### src/rtl/fir_dir.sv
// rtl/fir_dir.sv - direct-form FIR filter with one time-multiplexed multiplier-accumulator
//
// Purpose:
//   Accepts one signed sample, then runs N = FIR_ORDER+1 MAC cycles over a
//   circular delay line and the coefficient ROM. It presents one output
//   sample and holds it until the sink takes it.
//   Build option FIRDIR_SAT_EN: saturate the shifted result to DOUT_WIDTH.
//   When it is undefined, the result wraps (low DOUT_WIDTH bits are kept).
//
// Ports:
//   clk       in   1           rising-edge clock
//   reset     in   1           synchronous active-high reset
//   asiValid  in   1           input sample valid
//   asiData   in   DIN_WIDTH   signed input sample
//   asiRdy    out  1           block can accept a sample (IDLE only)
//   asoValid  out  1           output sample valid
//   asoData   out  DOUT_WIDTH  signed output sample, held between outputs
//   asoRdy    in   1           sink accepts output
//
// Coefficients:
//   In the vendor flow, the ROM is initialised from COEF_INIT_FILE through the
//   ram_init_file attribute. COEF_VALUES carries the same contents for
//   simulation and for flows that have no MIF support. h[k] sits at bits
//   [k*COEF_WIDTH +: COEF_WIDTH].
`timescale 1ns/1ps

module fir_dir #(
  parameter string COEF_INIT_FILE = "romcoef.mif",
  parameter int    FIR_ORDER      = 32,
  parameter int    COEF_WIDTH     = 16,
  parameter int    DIN_WIDTH      = 16,
  parameter int    ACC_WIDTH      = 40,
  parameter int    DOUT_WIDTH     = 16,
  parameter int    DOUT_SHIFT     = 15,
  parameter logic [(FIR_ORDER+1)*COEF_WIDTH-1:0] COEF_VALUES = '0
) (
  input  logic                         clk,
  input  logic                         reset,
  input  logic                         asiValid,
  input  logic signed [DIN_WIDTH-1:0]  asiData,
  output logic                         asiRdy,
  output logic                         asoValid,
  output logic signed [DOUT_WIDTH-1:0] asoData,
  input  logic                         asoRdy
);

  localparam int N    = FIR_ORDER + 1;
  localparam int PW   = DIN_WIDTH + COEF_WIDTH;
  localparam int AW   = (N > 1) ? $clog2(N) : 1;
  localparam int CNTW = $clog2(N + 3);

  localparam logic [AW-1:0]   PTR_LAST   = AW'(N - 1);
  localparam logic [CNTW-1:0] CLEAR_LAST = CNTW'(N - 1);
  localparam logic [CNTW-1:0] FETCH_END  = CNTW'(N);
  // N fetch cycles plus three pipeline stages (fetch, multiply, accumulate).
  // The accumulator is final when cnt reaches N+2.
  localparam logic [CNTW-1:0] CALC_LAST  = CNTW'(N + 2);

  typedef enum logic [1:0] {S_CLEAR, S_IDLE, S_CALC, S_OUT} state_t;

  state_t                         state, state_nxt;
  logic [CNTW-1:0]                cnt;
  logic [AW-1:0]                  wptr, rptr;
  logic signed [DIN_WIDTH-1:0]    dline [N];
  (* ram_init_file = COEF_INIT_FILE *)
  logic signed [COEF_WIDTH-1:0]   coef_rom [N];
  logic signed [DIN_WIDTH-1:0]    x_q;
  logic signed [COEF_WIDTH-1:0]   h_q;
  logic signed [PW-1:0]           prod;
  logic signed [ACC_WIDTH-1:0]    prod_ext, acc;
  logic signed [DOUT_WIDTH-1:0]   result;
  logic                           fetch, fetch_v, fetch_first, prod_v, prod_first;

  always_comb begin
    for (int i = 0; i < N; i++) begin
      coef_rom[i] = COEF_VALUES[i*COEF_WIDTH +: COEF_WIDTH];
    end
  end

  always_comb begin
    state_nxt = state;
    asiRdy    = 1'b0;
    case (state)
      S_CLEAR: if (cnt == CLEAR_LAST) state_nxt = S_IDLE;
      S_IDLE: begin
        asiRdy = 1'b1;
        if (asiValid) state_nxt = S_CALC;
      end
      S_CALC:  if (cnt == CALC_LAST) state_nxt = S_OUT;
      S_OUT:   if (asoRdy) state_nxt = S_IDLE;
      default: state_nxt = S_CLEAR;
    endcase
  end

  assign fetch    = (state == S_CALC) && (cnt < FETCH_END);
  // A signed size cast sign-extends the product into the accumulator width.
  assign prod_ext = ACC_WIDTH'(prod);

`ifdef FIRDIR_SAT_EN
  localparam logic signed [ACC_WIDTH-1:0] SAT_MAX =
    {{(ACC_WIDTH-DOUT_WIDTH+1){1'b0}}, {(DOUT_WIDTH-1){1'b1}}};
  localparam logic signed [ACC_WIDTH-1:0] SAT_MIN =
    {{(ACC_WIDTH-DOUT_WIDTH+1){1'b1}}, {(DOUT_WIDTH-1){1'b0}}};
  logic signed [ACC_WIDTH-1:0] shifted;

  always_comb begin
    shifted = acc >>> DOUT_SHIFT;
    if (shifted > SAT_MAX)      result = SAT_MAX[DOUT_WIDTH-1:0];
    else if (shifted < SAT_MIN) result = SAT_MIN[DOUT_WIDTH-1:0];
    else                        result = shifted[DOUT_WIDTH-1:0];
  end
`else
  always_comb begin
    result = DOUT_WIDTH'(acc >>> DOUT_SHIFT);
  end
`endif

  always_ff @(posedge clk) begin
    if (reset) begin
      state       <= S_CLEAR;
      cnt         <= '0;
      wptr        <= '0;
      rptr        <= '0;
      acc         <= '0;
      fetch_v     <= 1'b0;
      fetch_first <= 1'b0;
      prod_v      <= 1'b0;
      prod_first  <= 1'b0;
      asoValid    <= 1'b0;
      asoData     <= '0;
    end else begin
      state <= state_nxt;
      if (state_nxt != state)                    cnt <= '0;
      else if (state == S_CLEAR || state == S_CALC) cnt <= cnt + 1'b1;

      // In CLEAR, wptr sweeps every slot once and wraps back to 0.
      if (state == S_CLEAR || (state == S_IDLE && asiValid)) begin
        wptr <= (wptr == PTR_LAST) ? '0 : wptr + 1'b1;
      end
      if (state == S_IDLE && asiValid) begin
        rptr <= wptr;
      end else if (fetch) begin
        rptr <= (rptr == '0) ? PTR_LAST : rptr - 1'b1;
      end

      fetch_v     <= fetch;
      fetch_first <= fetch && (cnt == '0);
      prod_v      <= fetch_v;
      prod_first  <= fetch_first;
      if (prod_v) acc <= prod_first ? prod_ext : acc + prod_ext;

      if (state == S_CALC && state_nxt == S_OUT) begin
        asoValid <= 1'b1;
        asoData  <= result;
      end else if (state == S_OUT && asoRdy) begin
        asoValid <= 1'b0;
      end
    end
  end

  // Datapath storage without reset. The CLEAR state zeroes the delay line.
  always_ff @(posedge clk) begin
    if (state == S_CLEAR)                 dline[wptr] <= '0;
    else if (state == S_IDLE && asiValid) dline[wptr] <= asiData;
    if (fetch) begin
      x_q <= dline[rptr];
      h_q <= coef_rom[cnt[AW-1:0]];
    end
    prod <= x_q * h_q;
  end

endmodule

### config.mk
export PLATFORM = asap7
export DESIGN_NAME = fir_dir
export DESIGN_NICKNAME = d
export VERILOG_FILES = /design/src/rtl/fir_dir.sv
export SDC_FILE = /design/constraint.sdc
export NUM_CORES = 1
export LEC_CHECK = 0
export BUFFER_PORTS_ARGS = -buffer_cell BUFx4_ASAP7_75t_R
export CAP_MARGIN = 20
export CELL_PAD_IN_SITES_DETAIL_PLACEMENT = 0
export CELL_PAD_IN_SITES_GLOBAL_PLACEMENT = 1
export CORE_MARGIN = 1
export CORE_UTILIZATION = 29
export CORNER = BC
export DETAILED_ROUTE_END_ITERATION = 6
export GPL_TIMING_DRIVEN = 0
export PLACE_DENSITY_LB_ADDON = 0.1
export SLEW_MARGIN = 20
export SYNTH_ARGS = -nofsm -noshare
export SYNTH_HDL_FRONTEND = slang
export SYNTH_SLANG_ARGS = --single-unit
export TNS_END_PERCENT = 30
### constraint.sdc
# times in ps, capacitances in fF
create_clock -name clk -period 140 [get_ports clk]
set_clock_uncertainty 10 [all_clocks]
set_input_delay 21 -clock clk [delete_from_list [all_inputs] [get_ports clk]]
set_output_delay 21 -clock clk [all_outputs]
set_load 2 [all_outputs]
==> results of run 1 <==
power groups by stage:
| stage | clock [mW] | combinational, mW | sequential [mW] |
|---|---|---|---|
| after global routing | 0.0773 | 0.0491 | 0.101 |
| final | 0.0723 | 0.0469 | 0.101 |
| after global placement | 0 | 0.0447 | 0.104 |
| after detailed placement | 0 | 0.0446 | 0.104 |
| after floorplan | 0 | 0.0388 | 0.104 |
| after CTS | 0.0739 | 0.0465 | 0.101 |
per-stage QoR:
stage                     total power [mW]  std cells  instance area [µm²]  TNS (ps)
after CTS                            0.222        145                 12.0     -45.8
after global placement               0.149        138                 11.2     -85.3
after floorplan                      0.143         93                 9.49     -41.9
final                                0.220        145                 12.0     -50.4
after detailed placement             0.149        138                 11.2     -78.3
after global routing                 0.228        145                 12.0     -71.3
repair_timing:
| action | 4_1_cts | 5_1_grt |
|---|---|---|
| resized for setup | 9 | 0 |
| hold buffers | 1 | 0 |
| endpoints found under the hold margin | 3 | 0 |
| endpoints found under the setup margin | 7 | 9 |
| setup buffers | 2 | 0 |
| pin swaps | 1 | 1 |
metal layers:
layer  global-route usage [%]  vias up  wire length (µm)
M7                          0        -                 0
M6                          0        0                 0
M3                       5.57       41                60
M1                          -      277                 -
M2                       6.56      297                53
M4                       2.52       14                18
M5                       1.25        0                 8
worst max-delay path by stage:
stage	from	to	slack, ps
2_1_floorplan	state[0]	cnt[5]	-14
3_3_place_gp	state[0]	cnt[5]	-21
3_5_place_dp	state[0]	cnt[5]	-20
4_1_cts	cnt[1]	cnt[5]	-11
5_1_grt	state[0]	cnt[5]	-15
6_report	cnt[0]	cnt[4]	-11
cell type report:
class | instances | area [µm²]
Buffer | 20 | 1.75
Clock buffer | 4 | 0.292
Fill cell | 166 | 17.5
Inverter | 10 | 0.510
Multi-Input combinational cell | 38 | 4.10
Sequential cell | 9 | 2.62
Tap cell | 40 | 1.17
Tie cell | 16 | 0.700
Timing Repair Buffer | 8 | 0.860
flip-flops by register name, summed over array words and instances, names as in the netlist:
signal    count
cnt           6
state         2
asoValid      1
worst reg2reg max path, delay by kind of cell (launching register included):
| family | cells | stage delay (ps) |
|---|---|---|
| buffers and inverters | 1 | 17 |
| AND/OR/NAND/NOR | 2 | 41 |
| flip-flops | 1 | 38 |
| AO/OA/AOI/OAI | 2 | 41 |
synth_stat cells:
master	instances
XNOR2x1_ASAP7_75t_R	1
AND3x2_ASAP7_75t_R	3
AND4x2_ASAP7_75t_R	1
AND2x4_ASAP7_75t_R	1
AO21x1_ASAP7_75t_R	4
OR4x1_ASAP7_75t_R	2
OA211x2_ASAP7_75t_R	1
TIELOx1_ASAP7_75t_R	1
AOI21x1_ASAP7_75t_R	2
AND3x1_ASAP7_75t_R	1
BUFx4f_ASAP7_75t_R	2
NAND2x1_ASAP7_75t_R	4
OA21x2_ASAP7_75t_R	4
BUFx6f_ASAP7_75t_R	1
BUFx2_ASAP7_75t_R	16
INVx1_ASAP7_75t_R	9
BUFx3_ASAP7_75t_R	1
OR3x1_ASAP7_75t_R	3
DFFHQNx1_ASAP7_75t_R	9
OA221x2_ASAP7_75t_R	1
AND2x2_ASAP7_75t_R	2
NOR2x1_ASAP7_75t_R	3
INVx5_ASAP7_75t_R	1
OA22x2_ASAP7_75t_R	1
OR5x1_ASAP7_75t_R	2
OAI21x1_ASAP7_75t_R	2
cell families after synthesis:
logic type,share of synthesized area (%)
compound gates,19.5
xor+xnor,1.98
buf+inv,24.1
flops,29.7
other cells,0.495
simple gates,24.3
==> impl_metrics.prom, run 1 <==
# TYPE chip_impl_metric gauge
chip_impl_info{name="outcome",value="complete, but fails checks"} 1
chip_impl_info{name="violations",value="setup timing"} 1
chip_impl_metric{name="grt_first_pass_wirelength",unit="µm"} 231
chip_impl_metric{name="power.static_leakage",unit="nW"} 7.76
chip_impl_metric{name="power.combinational.fraction",unit="%"} 21.3
chip_impl_metric{name="share_of_final_layout_standard_cells_stronger_than_drive_strength_1",unit="%"} 45.7
chip_impl_metric{name="ant_nets",unit=""} 0
chip_impl_metric{name="timing.final.max_slew_violations",unit=""} 0
chip_impl_info{name="cp_top_family",value="compound AO/OA/AOI/OAI gates"} 1
chip_impl_metric{name="synth.cell_area",unit="µm²"} 8.84
chip_impl_metric{name="floorplan.rows",unit=""} 20
chip_impl_info{name="synth_area_leaders",value="DFFHQNx1_ASAP7_75t_R (30%), BUFx2_ASAP7_75t_R (13%), OA21x2_ASAP7_75t_R (4.6%)"} 1
chip_impl_metric{name="detailedRoute.firstIterationViolations",unit=""} 4
chip_impl_metric{name="cts.htree.levels",unit=""} 1
chip_impl_metric{name="path_depth",unit=""} 5
chip_impl_metric{name="swShare",unit="%"} 26.6
chip_impl_metric{name="arrival",unit="ps"} 166
chip_impl_metric{name="design.final.nets",unit=""} 126
chip_impl_metric{name="final.hold.worst_slack",unit="ps"} 5.29
chip_impl_metric{name="final_core_util",unit="%"} 40.7
chip_impl_info{name="rsz_0062_raised_after_global_routing",value="true"} 1
chip_impl_metric{name="syn_inst",unit=""} 78
chip_impl_metric{name="register_to_register_path_setup_slack",unit="ps"} -11
chip_impl_metric{name="worstPathMaxFanout",unit=""} 9
chip_impl_info{name="worstSetupEndpointType",value="register"} 1
chip_impl_info{name="holdPathEnd",value="state[0]"} 1
chip_impl_info{name="cts_root_buffer",value="BUFx2_ASAP7_75t_R"} 1
chip_impl_info{name="hp-class",value="in2reg"} 1
chip_impl_metric{name="path_buf_inv",unit=""} 1
chip_impl_info{name="yosysTopAreaCell",value="DFFHQNx1_ASAP7_75t_R"} 1
chip_impl_metric{name="grt_overflow",unit=""} 0
chip_impl_metric{name="dp.final_hpwl",unit="µm"} 114
chip_impl_metric{name="hold_path_depth",unit=""} 3
chip_impl_metric{name="die_height",unit="µm"} 7.52
chip_impl_metric{name="buffer_ports.inserted",unit=""} 5
chip_impl_info{name="worstSetupStartpointType",value="register"} 1
chip_impl_info{name="mostFrequentLayoutCell",value="BUFx2_ASAP7_75t_R"} 1
chip_impl_info{name="final_cell_mix",value="BUFx2_ASAP7_75t_R (21), TIELOx1_ASAP7_75t_R (16), DFFHQNx1_ASAP7_75t_R (9)"} 1
chip_impl_metric{name="setup_ws",unit="ps"} -11.4
chip_impl_metric{name="routed_wirelength",unit="µm"} 140
chip_impl_info{name="critical_path.reg2reg.endpoint",value="cnt[4]"} 1
chip_impl_metric{name="place_ws",unit="ps"} -20.4
chip_impl_metric{name="grt_start_max_net_pins",unit=""} 11
chip_impl_metric{name="drc_errors",unit=""} 0
chip_impl_metric{name="boundaryPins",unit=""} 38
chip_impl_metric{name="gp_congestion",unit=""} 0.462
chip_impl_metric{name="cts.sink_count",unit=""} 9
chip_impl_metric{name="yosys.cell_types.count",unit=""} 26
chip_impl_metric{name="max_clock_freq",unit="MHz"} 6600
chip_impl_metric{name="route.detailed.wl_per_inst",unit="µm"} 0.966
chip_impl_metric{name="cpPeakStageDelay",unit="ps"} 38
chip_impl_metric{name="synth-seq-cells",unit=""} 9
chip_impl_metric{name="flow.area_growth_from_synthesis",unit="%"} 35.8
chip_impl_info{name="timing.critical_path.cells",value="BUFx6f > OR3x1 > OA21x2 > OA221x2 > AND2x4"} 1
chip_impl_metric{name="power.switching",unit="µW"} 58.5
chip_impl_metric{name="final_min_period_over_clock_period",unit="%"} 108
chip_impl_info{name="min-delay-start",value="reset"} 1
chip_impl_metric{name="fp.dieW",unit="µm"} 7.52
chip_impl_metric{name="numCtsBuffers",unit=""} 3
chip_impl_metric{name="detail_route.first_pass.iterations",unit=""} 2
chip_impl_metric{name="slew_headroom",unit="%"} 90.1
chip_impl_metric{name="starting_density_of_the_core",unit="%"} 30.0
chip_impl_metric{name="tightestPinTransition",unit="ps"} 31.7
chip_impl_metric{name="ir_drop",unit="V"} 0.00941
chip_impl_metric{name="clk_pin_slew",unit="ps"} 13
chip_impl_metric{name="postSynthAreaPerCell",unit="µm²"} 0.113
chip_impl_metric{name="placeableCoreArea",unit="µm²"} 29.5
chip_impl_metric{name="final-hold-violation-count",unit=""} 0
chip_impl_metric{name="clock_group_share_of_total_power",unit="%"} 32.8
chip_impl_metric{name="worstSkewPairLatency",unit="ps"} 29
chip_impl_info{name="r2r-start",value="cnt[0]"} 1
chip_impl_info{name="worstSetupPathType",value="reg2reg"} 1
chip_impl_metric{name="clk_path_buf_depth",unit=""} 2
chip_impl_metric{name="max_cap_viol_count",unit=""} 0
chip_impl_metric{name="part_of_the_yosys_area_used_for_sequential_elements",unit="%"} 29.7
chip_impl_metric{name="flop_pwr_share",unit="%"} 45.9
chip_impl_metric{name="globalRouteTotalUtil",unit="%"} 3.20
chip_impl_metric{name="first_global_vias",unit=""} 573
chip_impl_metric{name="cell_internal_power",unit="µW"} 162
chip_impl_metric{name="number_of_warnings_printed_during_yosys_synthesis",unit=""} 1
chip_impl_metric{name="synth_top_cell_area_share",unit="%"} 29.7
chip_impl_metric{name="cp_data_required_time",unit="ps"} 155
chip_impl_metric{name="pwr_density_cell",unit="nW/µm²"} 18400
chip_impl_info{name="crit_path_top_delay_cell",value="DFFHQNx1_ASAP7_75t_R"} 1
chip_impl_metric{name="setup_viol",unit=""} 7
chip_impl_metric{name="route.detailed.vias_per_inst",unit=""} 4.34
chip_impl_metric{name="worst-r2r-cell-count",unit=""} 5
chip_impl_metric{name="layout_min_cycle_time",unit="ps"} 151
chip_impl_metric{name="die_area",unit="µm²"} 56.5
chip_impl_metric{name="dr_total_vias",unit=""} 629
chip_impl_metric{name="n_antenna_cell",unit=""} 0
chip_impl_info{name="tritoncts",value="done"} 1
Power figures use the tool's default switching activity.
==> inputs of run 2 (changes only) <==
PLACE_DENSITY = 0.75   (was default)
PLACE_DENSITY_LB_ADDON = default   (was 0.1)
==> impl_metrics.prom, run 2 (synthesis results as in run 1) <==
# TYPE chip_impl_metric gauge
chip_impl_info{name="outcome",value="complete, but fails checks"} 1
chip_impl_info{name="violations",value="setup timing"} 1
chip_impl_metric{name="design.final.nets",unit=""} 129
chip_impl_metric{name="routed_wirelength",unit="µm"} 145
chip_impl_metric{name="first_global_vias",unit=""} 620
chip_impl_metric{name="slew_headroom",unit="%"} 89.8
chip_impl_info{name="r2r-start",value="state[1]"} 1
chip_impl_info{name="largest_registers",value="cnt x6, state x2, asoValid x1"} 1
chip_impl_metric{name="timing.final.max_slew_violations",unit=""} 0
chip_impl_metric{name="final-instance-count-excl-fill",unit=""} 148
chip_impl_metric{name="drc_errors",unit=""} 0
chip_impl_metric{name="postPlaceCellArea",unit="µm²"} 11.2
chip_impl_info{name="tritoncts",value="done"} 1
chip_impl_metric{name="final_core_util",unit="%"} 41.3
chip_impl_metric{name="grt_first_pass_wirelength",unit="µm"} 242
chip_impl_metric{name="die_area",unit="µm²"} 56.5
chip_impl_metric{name="share_of_final_layout_standard_cells_stronger_than_drive_strength_1",unit="%"} 48.1
chip_impl_metric{name="place_ws",unit="ps"} -19.7
chip_impl_metric{name="ant_nets",unit=""} 0
chip_impl_metric{name="globalRouteTotalUtil",unit="%"} 3.24
chip_impl_metric{name="cp_data_required_time",unit="ps"} 154
chip_impl_info{name="timing.critical_path.cells",value="BUFx6f > OR3x1 > OA21x2 > OA221x2 > AND2x4"} 1
chip_impl_metric{name="route.detailed.vias_per_inst",unit=""} 4.46
chip_impl_metric{name="final.hold.worst_slack",unit="ps"} 5.18
chip_impl_metric{name="numCtsBuffers",unit=""} 3
chip_impl_info{name="cp_top_family",value="compound AO/OA/AOI/OAI gates"} 1
chip_impl_metric{name="dp.final_hpwl",unit="µm"} 115
chip_impl_metric{name="setup_ws",unit="ps"} -11.5
chip_impl_metric{name="cpPeakStageDelay",unit="ps"} 38
chip_impl_metric{name="setup_viol",unit=""} 7
chip_impl_info{name="cts_root_buffer",value="BUFx2_ASAP7_75t_R"} 1
chip_impl_metric{name="arrival",unit="ps"} 166
chip_impl_info{name="setup.worst_path.start",value="state[1]"} 1
chip_impl_metric{name="placeableCoreArea",unit="µm²"} 29.5
chip_impl_metric{name="n_antenna_cell",unit=""} 0
chip_impl_info{name="hp-class",value="in2reg"} 1
chip_impl_metric{name="floorplan.rows",unit=""} 20
chip_impl_info{name="worstSetupEndpointType",value="register"} 1
chip_impl_metric{name="max_cap_viol_count",unit=""} 0
chip_impl_metric{name="clk_path_buf_depth",unit=""} 2
chip_impl_metric{name="register_to_register_path_setup_slack",unit="ps"} -11
chip_impl_info{name="worstSetupPathType",value="reg2reg"} 1
chip_impl_metric{name="final-hold-violation-count",unit=""} 0
chip_impl_metric{name="fp.dieW",unit="µm"} 7.52
chip_impl_metric{name="final_min_period_over_clock_period",unit="%"} 108
chip_impl_metric{name="flip_flop_count_of_the_largest_register_all_copies_and_words_added",unit=""} 6
chip_impl_metric{name="pwr_density_cell",unit="nW/µm²"} 18500
chip_impl_metric{name="starting_density_of_the_core",unit="%"} 30.0
chip_impl_metric{name="worstSkewPairLatency",unit="ps"} 28
chip_impl_metric{name="buffer_ports.inserted",unit=""} 5
chip_impl_metric{name="max_clock_freq",unit="MHz"} 6600
chip_impl_metric{name="detail_route.first_pass.iterations",unit=""} 2
chip_impl_metric{name="clk_pin_slew",unit="ps"} 13
chip_impl_metric{name="tightestPinTransition",unit="ps"} 32.7
chip_impl_metric{name="boundaryPins",unit=""} 38
chip_impl_metric{name="grt_start_max_net_pins",unit=""} 11
chip_impl_metric{name="worstPathMaxFanout",unit=""} 10
chip_impl_metric{name="dr_total_vias",unit=""} 660
chip_impl_metric{name="ir_drop",unit="V"} 0.00607
chip_impl_metric{name="cts.htree.levels",unit=""} 1
chip_impl_info{name="crit_path_top_delay_cell",value="DFFHQNx1_ASAP7_75t_R"} 1
chip_impl_metric{name="flow.area_growth_from_synthesis",unit="%"} 37.8
chip_impl_info{name="mostFrequentLayoutCell",value="BUFx2_ASAP7_75t_R"} 1
chip_impl_metric{name="final_design_area_no_fill",unit="µm²"} 12.2
chip_impl_metric{name="gp_congestion",unit=""} 0.458
chip_impl_metric{name="die_height",unit="µm"} 7.52
chip_impl_info{name="max_flop_register",value="cnt"} 1
chip_impl_metric{name="grt_overflow",unit=""} 0
chip_impl_metric{name="cts.sink_count",unit=""} 9
chip_impl_info{name="min-delay-start",value="reset"} 1
chip_impl_metric{name="route.detailed.wl_per_inst",unit="µm"} 0.980
chip_impl_metric{name="power.static_leakage",unit="nW"} 7.75
chip_impl_info{name="rsz_0062_raised_after_global_routing",value="true"} 1
chip_impl_info{name="final_cell_mix",value="BUFx2_ASAP7_75t_R (21), TIELOx1_ASAP7_75t_R (16), DFFHQNx1_ASAP7_75t_R (9)"} 1
chip_impl_metric{name="path_buf_inv",unit=""} 1
chip_impl_metric{name="detailedRoute.firstIterationViolations",unit=""} 4
chip_impl_metric{name="layout_min_cycle_time",unit="ps"} 151
chip_impl_metric{name="dp_cells",unit=""} 138
chip_impl_info{name="worstSetupStartpointType",value="register"} 1
run 2: through the flow:
step | TNS [ps] | power, mW
final | -52.0 | 0.225
after global routing | -75.4 | 0.231
after CTS | -50.1 | 0.225
after detailed placement | -80.2 | 0.149
after global placement | -76.0 | 0.149
after floorplan | -41.9 | 0.143
run 2: final cells by class:
type	count	area, µm²
tie cells	16	0.700
fillers	178	17.3
well taps	40	1.17
clock buffers	4	0.292
inverters	10	0.510
flip-flops and latches	9	2.62
plain buffers	20	1.75
repair buffers	11	1.04
multi-input cells	38	4.10
run 2: path summary, 6_finish.rpt:
| check | end | cells past startpoint |
|---|---|---|
| hold / removal | state[0] | 3 |
| setup / recovery | cnt[4] | 5 |
| setup reg to reg | cnt[4] | 5 |
| hold reg to reg | asoValid | 2 |
run 2: power breakdown:
part / switching [mW] / total, mW / internal [mW]
Clock: 0.0345 / 0.0722 / 0.0378
Combinational: 0.0244 / 0.0519 / 0.0275
Sequential: 0.00141 / 0.101 / 0.0999
run 2: what timing repair did:
| item | 4_1_cts | 5_1_grt |
|---|---|---|
| pin swaps | 1 | 2 |
| hold buffers | 1 | 0 |
| endpoints found under the hold margin | 3 | 0 |
| setup buffers | 5 | 0 |
| gates resized for setup | 5 | 1 |
| setup endpoints to repair | 8 | 9 |
run 2: layer usage:
| layer | wire length [µm] | track usage, % | share of wire [%] | vias up |
|---|---|---|---|---|
| M1 | - | - | - | 282 |
| M2 | 52 | 6.50 | 36 | 317 |
| M3 | 68 | 6.34 | 47 | 41 |
| M4 | 15 | 1.51 | 10 | 20 |
| M5 | 9 | 1.54 | 6.2 | 0 |
| M6 | 0 | 0 | 0 | 0 |
| M7 | 0 | 0 | 0 | - |
run 2: worst register-to-register path: cells and delay by family, from the launching register on:
| family | cells | stage delay (ps) |
|---|---|---|
| buf+inv | 1 | 18 |
| compound gates | 2 | 42 |
| flops | 1 | 38 |
| simple gates | 2 | 40 |
